--- src/rtl/axil_bram_master.sv ---
// AXI4-Lite slave that bridges single-beat transactions onto a one-port register-file (BRAM) port.
// Exactly one transaction is outstanding; reads wait a fixed READ_LATENCY before responding.
module axil_bram_master #(
  parameter int unsigned READ_LATENCY = 2
) (
  input  logic        user_clk,
  input  logic        user_areset,
  input  logic        s_axil_awvalid,
  output logic        s_axil_awready,
  input  logic [11:0] s_axil_awaddr,
  input  logic        s_axil_wvalid,
  output logic        s_axil_wready,
  input  logic [31:0] s_axil_wdata,
  input  logic [3:0]  s_axil_wstrb,
  output logic        s_axil_bvalid,
  input  logic        s_axil_bready,
  output logic [1:0]  s_axil_bresp,
  input  logic        s_axil_arvalid,
  output logic        s_axil_arready,
  input  logic [11:0] s_axil_araddr,
  output logic        s_axil_rvalid,
  input  logic        s_axil_rready,
  output logic [31:0] s_axil_rdata,
  output logic [1:0]  s_axil_rresp,
  output logic        bram_en_a,
  output logic [3:0]  bram_we_a,
  output logic [11:0] bram_addr_a,
  output logic [31:0] bram_wrdata_a,
  input  logic [31:0] bram_rddata_a
);

  typedef enum logic [2:0] {IDLE, WR_ISSUE, WR_RESP, RD_ISSUE, RD_WAIT, RD_RESP} state_t;

  localparam logic [3:0] CNT_LOAD = 4'(READ_LATENCY - 1);

  state_t      state_q, state_d;
  logic        rr_q, rr_d;  // 1: read wins the next contended grant
  logic [3:0]  cnt_q, cnt_d;
  logic [31:0] rdata_q, rdata_d;
  logic        en_q, en_d;
  logic [3:0]  we_q, we_d;
  logic [11:0] addr_q, addr_d;
  logic [31:0] wrdata_q, wrdata_d;
  logic        wr_req, rd_req, grant_wr, grant_rd, idle;

  logic unused_addr_lsbs;
  assign unused_addr_lsbs = ^{s_axil_awaddr[1:0], s_axil_araddr[1:0]};

  assign idle     = (state_q == IDLE);
  assign wr_req   = s_axil_awvalid & s_axil_wvalid;
  assign rd_req   = s_axil_arvalid;
  assign grant_wr = wr_req & (~rd_req | ~rr_q);
  assign grant_rd = rd_req & (~wr_req | rr_q);

  assign s_axil_awready = idle & grant_wr;
  assign s_axil_wready  = idle & grant_wr;
  assign s_axil_arready = idle & grant_rd;
  assign s_axil_bvalid  = (state_q == WR_RESP);
  assign s_axil_bresp   = 2'b00;
  assign s_axil_rvalid  = (state_q == RD_RESP);
  assign s_axil_rresp   = 2'b00;
  assign s_axil_rdata   = rdata_q;
  assign bram_en_a      = en_q;
  assign bram_we_a      = we_q;
  assign bram_addr_a    = addr_q;
  assign bram_wrdata_a  = wrdata_q;

  always_comb begin
    state_d  = state_q;
    rr_d     = rr_q;
    cnt_d    = cnt_q;
    rdata_d  = rdata_q;
    en_d     = 1'b0;
    we_d     = 4'h0;
    addr_d   = addr_q;
    wrdata_d = wrdata_q;
    unique case (state_q)
      IDLE: begin
        if (grant_wr) begin
          rr_d = ~rr_q;
          if (s_axil_wstrb != 4'h0) begin
            state_d  = WR_ISSUE;
            en_d     = 1'b1;
            we_d     = 4'hF;
            addr_d   = {s_axil_awaddr[11:2], 2'b00};
            wrdata_d = s_axil_wdata;
          end else begin
            state_d = WR_RESP;
          end
        end else if (grant_rd) begin
          rr_d    = ~rr_q;
          state_d = RD_ISSUE;
          en_d    = 1'b1;
          addr_d  = {s_axil_araddr[11:2], 2'b00};
        end
      end
      WR_ISSUE: state_d = WR_RESP;
      WR_RESP:  if (s_axil_bready) state_d = IDLE;
      RD_ISSUE: begin
        state_d = RD_WAIT;
        cnt_d   = CNT_LOAD;
      end
      RD_WAIT: begin
        if (cnt_q == 4'd0) begin
          rdata_d = bram_rddata_a;
          state_d = RD_RESP;
        end else begin
          cnt_d = cnt_q - 4'd1;
        end
      end
      RD_RESP:  if (s_axil_rready) state_d = IDLE;
      default:  state_d = IDLE;
    endcase
  end

  always_ff @(posedge user_clk or posedge user_areset) begin
    if (user_areset) begin
      state_q  <= IDLE;
      rr_q     <= 1'b0;
      cnt_q    <= 4'd0;
      rdata_q  <= 32'h0;
      en_q     <= 1'b0;
      we_q     <= 4'h0;
      addr_q   <= 12'h0;
      wrdata_q <= 32'h0;
    end else begin
      state_q  <= state_d;
      rr_q     <= rr_d;
      cnt_q    <= cnt_d;
      rdata_q  <= rdata_d;
      en_q     <= en_d;
      we_q     <= we_d;
      addr_q   <= addr_d;
      wrdata_q <= wrdata_d;
    end
  end

endmodule

--- config.mk ---
export PLATFORM = asap7
export DESIGN_NAME = axil_bram_master
export DESIGN_NICKNAME = d
export VERILOG_FILES = /design/src/rtl/axil_bram_master.sv
export SDC_FILE = /design/constraint.sdc
export NUM_CORES = 1
export LEC_CHECK = 0
export ABC_AREA = 1
export BUFFER_PORTS_ARGS = -buffer_cell BUFx2_ASAP7_75t_R
export CORE_ASPECT_RATIO = 2
export CORE_UTILIZATION = 55
export CORNER = WC
export DETAILED_ROUTE_END_ITERATION = 6
export PLACE_DENSITY = 0.9
export SLEW_MARGIN = 10
export SYNTH_ARGS = -nofsm -noshare
export SYNTH_HDL_FRONTEND = slang
export SYNTH_SLANG_ARGS = --single-unit
--- constraint.sdc ---
# times in ps, capacitances in fF
create_clock -name user_clk -period 950 [get_ports user_clk]
set_input_delay 95 -clock user_clk [delete_from_list [all_inputs] [get_ports user_clk]]
set_output_delay 95 -clock user_clk [all_outputs]
set_load 3 [all_outputs]
==> run_results.csv, run 1 <==
group,metric,value,unit
layout,area_growth,28.3,%
detailed_routing,drt_wl_total,1390,microns
cts,postCtsSetupBuffers,0,
synthesis,synth_cells,457,
floorplanning,row_count,56,
synthesis,synth.yosys.seq_area_share,49.1,%
power_and_ir_drop,power.share.sequential,37.2,%
timing,max-slew-margin-rel,27.5,%
global_route,grt_pass1_wl,2210,microns
timing,hold_violations,0,
worst_setup_path,crit_path_max_fanout,45,
flow_run,max_cap_viol_count,0,
timing,final_max_slew_viol_count,0,
worst_setup_path,cp-end-kind,"flip-flop",
power_and_ir_drop,clockPowerShare,10.6,%
worst_setup_path,critPathKind,"flip-flop to flip-flop",
worst_setup_path,cpPeakStageDelay,163,ps
run_status,status,"finished clean",
worst_setup_path,crit_top_cell,"NAND3x2",
cts,cts_buffers,9,
worst_setup_path,crit_required,1013,ps
power_and_ir_drop,switching_share,42.3,%
detailed_routing,viasPerCell,5.78,
global_route,track_usage,10.4,%
cts,post_cts_resized,0,
worst_setup_path,crit_family,"simple AND/OR/NAND/NOR gates",
worst_hold_path,hold_class,"input port to flip-flop",
floorplanning,dieArea,168,sq um
detailed_routing,wl_per_cell,1.69,microns
place,port_buffers,178,
power_and_ir_drop,leakagePower,0.725,uW
worst_hold_path,holdPathStages,2,
layout,fin_util,72.3,%
cts,clockBufferDepth,2,
detailed_routing,ant_nets,0,
floorplanning,start_util,56.3,%
floorplanning,die_h,17.4,microns
cts,clock_latency,94,ps
detailed_routing,drc,0,
timing,clock_skew,7.87,ps
synthesis,synth_seq_cells,84,
global_route,grt_max_degree,52,
cts,clock-sinks,84,
layout,final_nets,803,
synthesis,ys.flop_type,"DFFASRHQNx1",
detailed_routing,first_iter_violations,141,
cts,root_buffer,"BUFx4",
detailed_routing,vias,4745,
worst_setup_path,cp_num_cells,6,
worst_setup_path,path_buf_inv,2,
timing,final.setup.tns,0,ps
layout,fillers,599,
power_and_ir_drop,powerDensity,5160,nW/um^2
cts,clkTransAtPathRegs,41,ps
synthesis,synth.distinct_cells,28,
place,finalWeightedCongestion,0.554,
floorplanning,ios,189,
synthesis,yosysWarnings,1,
worst_setup_path,reg2reg_depth,6,
global_route,grt_pass1_vias,4768,
worst_setup_path,start_kind,"flip-flop",
layout,drive_gt1_share,35.1,%
synthesis,async_flop_share,100,%
timing,setup_viol,0,
cts,cts_tree,"done",
worst_setup_path,crit_chain,"NAND3x2 -> INVx3 -> NAND3x2 -> BUFx5 -> NAND3x1 -> NAND2x2",
power_and_ir_drop,netSwitchingPower,181,uW
cts,cts-htree-levels,3,
worst_setup_path,cp_slowest_cell,"DFFASRHQNx1",
synthesis,synth_area_per_cell,0.142,sq um
timing,tightest_slew,232,ps
worst_setup_path,arrival,692,ps
power_and_ir_drop,combPwrFrac,52.2,%
timing,rsz0062_at_grt,"false",
floorplanning,die-width,9.68,microns
cts,hold_buffers,0,
timing,min_period,629,ps
timing,maxClockFrequency,1590,MHz
layout,antennaDiodeCount,0,
power_and_ir_drop,intPower,247,uW
timing,min_period_over_period,66.2,%
detailed_routing,first_pass_iters,3,
floorplanning,core_region_area,115,sq um
synthesis,synth_area,64.8,sq um
place,dpl.hpwl,1120,microns
power_and_ir_drop,irDropWorstVdd,1.43,mV
global_route,grt_overflow_total,0,
-- cells by family (layout without fill, tap and decap cells) --
family	after synthesis	count (layout)	synth area share, %
compound gates	91	91	14.3
flops	84	84	49.1
other cells	2	90	0.135
simple gates	157	157	24.6
buf+inv	122	286	11.6
xor+xnor	1	1	0.247
-- stage by stage --
stage / hold slack [ps] / cells / cell area, sq um / setup WS (ps) / total power, uW
after floorplan: 79.3 / 545 / 68.7 / 466 / 331
after global placement: 82.9 / 805 / 81.6 / 350 / 381
after detailed placement: 84.5 / 805 / 81.6 / 338 / 386
after CTS: 27.1 / 821 / 83.2 / 331 / 431
after global routing: 23.6 / 821 / 83.2 / 303 / 444
final: 29.7 / 821 / 83.2 / 321 / 429
-- cell usage after synthesis, types with 8 or more instances --
cell	number	share of area, %
AND3x1	32	4.3
AO21x1	33	4.5
BUFx2	13	1.5
BUFx3	10	1.3
DFFASRHQNx1	84	49
INVx1	86	5.8
NAND2x1	82	11
NAND2x2	8	1.8
NAND3x1	12	3.0
NOR2x1	15	2.0
OA21x2	34	5.4
OAI21x1	18	3.2
-- layout make-up --
class                           count  area, sq um  area share [%]
Clock inverter                      7        0.627           0.754
Tap cell                          112         3.27            3.93
Multi-Input combinational cell    249         25.4            30.5
Clock buffer                        9        0.919            1.10
Sequential cell                    84         31.8            38.3
Tie cell                           90         3.94            4.73
Inverter                           89         3.99            4.80
Timing Repair Buffer              181         13.2            15.9
-- worst paths after layout --
path,startpoint,endpoint,slack [ps]
setup / recovery,state_q[0],bram_addr_a[3],321
hold / removal,s_axil_wdata[30],bram_wrdata_a[30],30
max in group asynchronous,user_areset,bram_we_a[2],676
hold reg to reg,cnt_q[3],cnt_q[3],84
setup reg to reg,state_q[0],bram_addr_a[3],321
min in group asynchronous,user_areset,bram_wrdata_a[9],51
-- registers in the layout (all words and copies together), names as in the netlist --
signal         cells
bram_addr_a       10
bram_en_a          1
bram_we_a          1
bram_wrdata_a     32
cnt_q              4
rr_q               1
s_axil_rdata      32
state_q            3
-- placed cells by master, fill, tap and decap left out, drive strengths merged --
cell type,Yosys,final
AND2,1,1
XOR2,1,1
AO21,33,33
OA21,34,34
AOI21,3,3
OAI22,2,2
INV,89,96
NAND3,15,15
TIELO,1,6
DFFASRHQN,84,84
AOI22,1,1
NOR2,16,16
NOR3,3,3
TIEHI,1,84
BUF,33,190
AND3,32,32
OAI21,18,18
NAND2,90,90
-- power by group through the flow --
stage | Combinational [uW] | Clock (uW) | Sequential (uW)
after floorplan | 173 | 0 | 158
after global placement | 220 | 0 | 161
after detailed placement | 224 | 0 | 162
after CTS | 225 | 46.4 | 160
after global routing | 234 | 48.2 | 162
final | 224 | 45.7 | 159
-- layer usage --
layer	track usage, %	wire length [microns]
M5	7.26	162
M6	0	0
M7	0	0
M3	21.2	692
M2	19.2	380
M4	3.43	152
Power figures use the tool's default switching activity.
==> inputs of run 2 (changes only) <==
--- a/config.mk
+++ b/config.mk
@@ -8,10 +8,10 @@
 export ABC_AREA = 1
 export BUFFER_PORTS_ARGS = -buffer_cell BUFx2_ASAP7_75t_R
 export CORE_ASPECT_RATIO = 2
-export CORE_UTILIZATION = 55
+export CORE_UTILIZATION = 51
 export CORNER = WC
 export DETAILED_ROUTE_END_ITERATION = 6
-export PLACE_DENSITY = 0.9
+export PLACE_DENSITY = 0.85
 export SLEW_MARGIN = 10
 export SYNTH_ARGS = -nofsm -noshare
 export SYNTH_HDL_FRONTEND = slang
==> constraint.sdc (replaced) <==
# times in ps, capacitances in fF
create_clock -name user_clk -period 630 [get_ports user_clk]
set_input_delay 63 -clock user_clk [delete_from_list [all_inputs] [get_ports user_clk]]
set_output_delay 63 -clock user_clk [all_outputs]
set_load 3 [all_outputs]
==> run_results.csv, run 2 (synthesis results as in run 1) <==
group,metric,value,unit
power_and_ir_drop,leakagePower,0.772,uW
cts,cts-htree-levels,3,
layout,area_growth,33.2,%
detailed_routing,drt_wl_total,1400,microns
floorplanning,core_region_area,124,sq um
worst_setup_path,cp-end-kind,"output port",
worst_setup_path,r2r_end,"bram_addr_a[6]",
flow_run,max_cap_viol_count,0,
place,port_buffers,178,
floorplanning,start_util,52.2,%
detailed_routing,dr_wl_m3,747,microns
global_route,grt_pass1_wl,2220,microns
worst_setup_path,cp-startpoint,"state_q[0]",
worst_setup_path,start_kind,"flip-flop",
timing,final_max_slew_viol_count,0,
timing,min_period_over_period,86.3,%
floorplanning,dieArea,179,sq um
cts,cts_tree,"done",
cts,clkTransAtPathRegs,41,ps
power_and_ir_drop,irDropWorstVdd,2.22,mV
layout,multi_input_area,25.4,sq um
timing,clock_skew,7.17,ps
worst_setup_path,crit_chain,"NAND3x2 -> NOR3x1 -> BUFx2",
layout,seq_area,31.8,sq um
detailed_routing,wl_m4,122,microns
detailed_routing,first_pass_iters,4,
worst_setup_path,cpPeakStageDelay,163,ps
detailed_routing,drc,0,
cts,clock_latency,92,ps
layout,antennaDiodeCount,0,
timing,hold_violations,0,
worst_setup_path,reg2reg_setup_slack,101,ps
detailed_routing,viasPerCell,5.65,
worst_setup_path,r2r_start,"state_q[0]",
cts,cts_buffers,9,
timing,maxClockFrequency,1840,MHz
layout,layout_common_cells,"BUFx2 (215), INVx1 (85), DFFASRHQNx1 (84), TIEHIx1 (84), NAND2x1 (82)",
global_route,grt_overflow_total,0,
floorplanning,die_h,17.9,microns
detailed_routing,wl_per_cell,1.63,microns
worst_setup_path,reg2reg_depth,6,
layout,fin_util,69.5,%
worst_setup_path,cp_slowest_cell,"DFFASRHQNx1",
timing,setup_viol,0,
place,dpl.hpwl,1090,microns
cts,clockBufferDepth,2,
cts,root_buffer,"BUFx4",
layout,final_nets,839,
layout,fillers,656,
global_route,track_usage,9.66,%
global_route,grt_pass1_vias,4832,
worst_hold_path,hp-start,"bram_rddata_a[20]",
worst_setup_path,crit_path_max_fanout,8,
worst_setup_path,critPathKind,"flip-flop to output port",
layout,design_area,86.3,sq um
floorplanning,die-width,9.97,microns
floorplanning,ios,189,
place,place_area,82.1,sq um
place,finalWeightedCongestion,0.554,
detailed_routing,first_iter_violations,108,
detailed_routing,vias,4866,
global_route,grt_max_degree,76,
timing,max-slew-margin-rel,28.9,%
worst_hold_path,min_to,"s_axil_rdata[20]",
worst_hold_path,holdPathStages,3,
cts,clock-sinks,84,
timing,min_period,544,ps
timing,rsz0062_at_grt,"false",
timing,final.setup.tns,0,ps
floorplanning,row_count,58,
layout,drive_gt1_share,38.3,%
power_and_ir_drop,powerDensity,7650,nW/um^2
detailed_routing,wl_m2,398,microns
timing,tightest_slew,228,ps
cts,postCtsSetupBuffers,0,
worst_setup_path,arrival,481,ps
run_status,status,"finished clean",
worst_hold_path,hold_class,"input port to flip-flop",
detailed_routing,ant_nets,0,
worst_setup_path,crit_required,567,ps
layout,final_common_cell,"BUFx2",
cts,post_cts_resized,0,
## run 2: changes by cell type in the layout (fill, tap and decap cells not counted)
cell    previous run  this run
BUFx10             0         2
BUFx8              0         1
INVx5              1         2
INVx6              2         0
BUFx5              1         0
BUFx2            180       215
BUFx6f             0         2
INVx3              7         5
## run 2: through the flow
stage | worst slack, ps | instances | hold slack (ps) | total power, uW
after global routing | 68.7 | 861 | 4.04 | 684
after floorplan | 178 | 545 | 77.8 | 499
after CTS | 81.1 | 859 | 0.0367 | 663
after global placement | 127 | 812 | 82.9 | 576
after detailed placement | 122 | 812 | 86.8 | 581
final | 86.4 | 861 | 10.1 | 661
## run 2: layer usage
layer	GRT usage, %	up-vias	part of all wire (%)
M2	17.4	2504	28
M7	0	-	0
M5	6.11	0	9.6
M6	0	0	0
M1	-	1867	-
M3	21.0	357	53
M4	2.58	138	8.7
## run 2: worst max-delay path: cells and delay by family, from the launching register on
family / cells / cell delay [ps]
buffers and inverters: 1 / 59
DFF: 1 / 163
and+or+nand+nor: 2 / 161
## run 2: cell type report
class / count / area share (%)
Inverter: 89 / 4.63
Clock inverter: 4 / 0.405
Timing Repair Buffer: 217 / 18.5
Tap cell: 116 / 3.92
Multi-Input combinational cell: 249 / 29.4
Sequential cell: 84 / 36.9
Clock buffer: 12 / 1.74
Tie cell: 90 / 4.56
## run 2: timing repair
item,in CTS,in global routing
hold buffers,31,2
endpoints found under the setup margin,0,0
hold endpoints to repair,43,2
## run 2: power by group
| part | switching, uW | internal, uW |
|---|---|---|
| logic | 196 | 144 |
| clock network | 42.2 | 37.4 |
| registers | 34.3 | 206 |
## run 2: worst max-delay path by stage
stage / to / slack [ps] / cells past startpoint
floorplan: bram_addr_a[10] / 178 / 1
global placement: bram_addr_a[4] / 127 / 6
detailed placement: bram_wrdata_a[1] / 122 / 5
CTS: s_axil_arready / 81 / 3
global route: s_axil_arready / 69 / 3
finish: s_axil_arready / 86 / 3
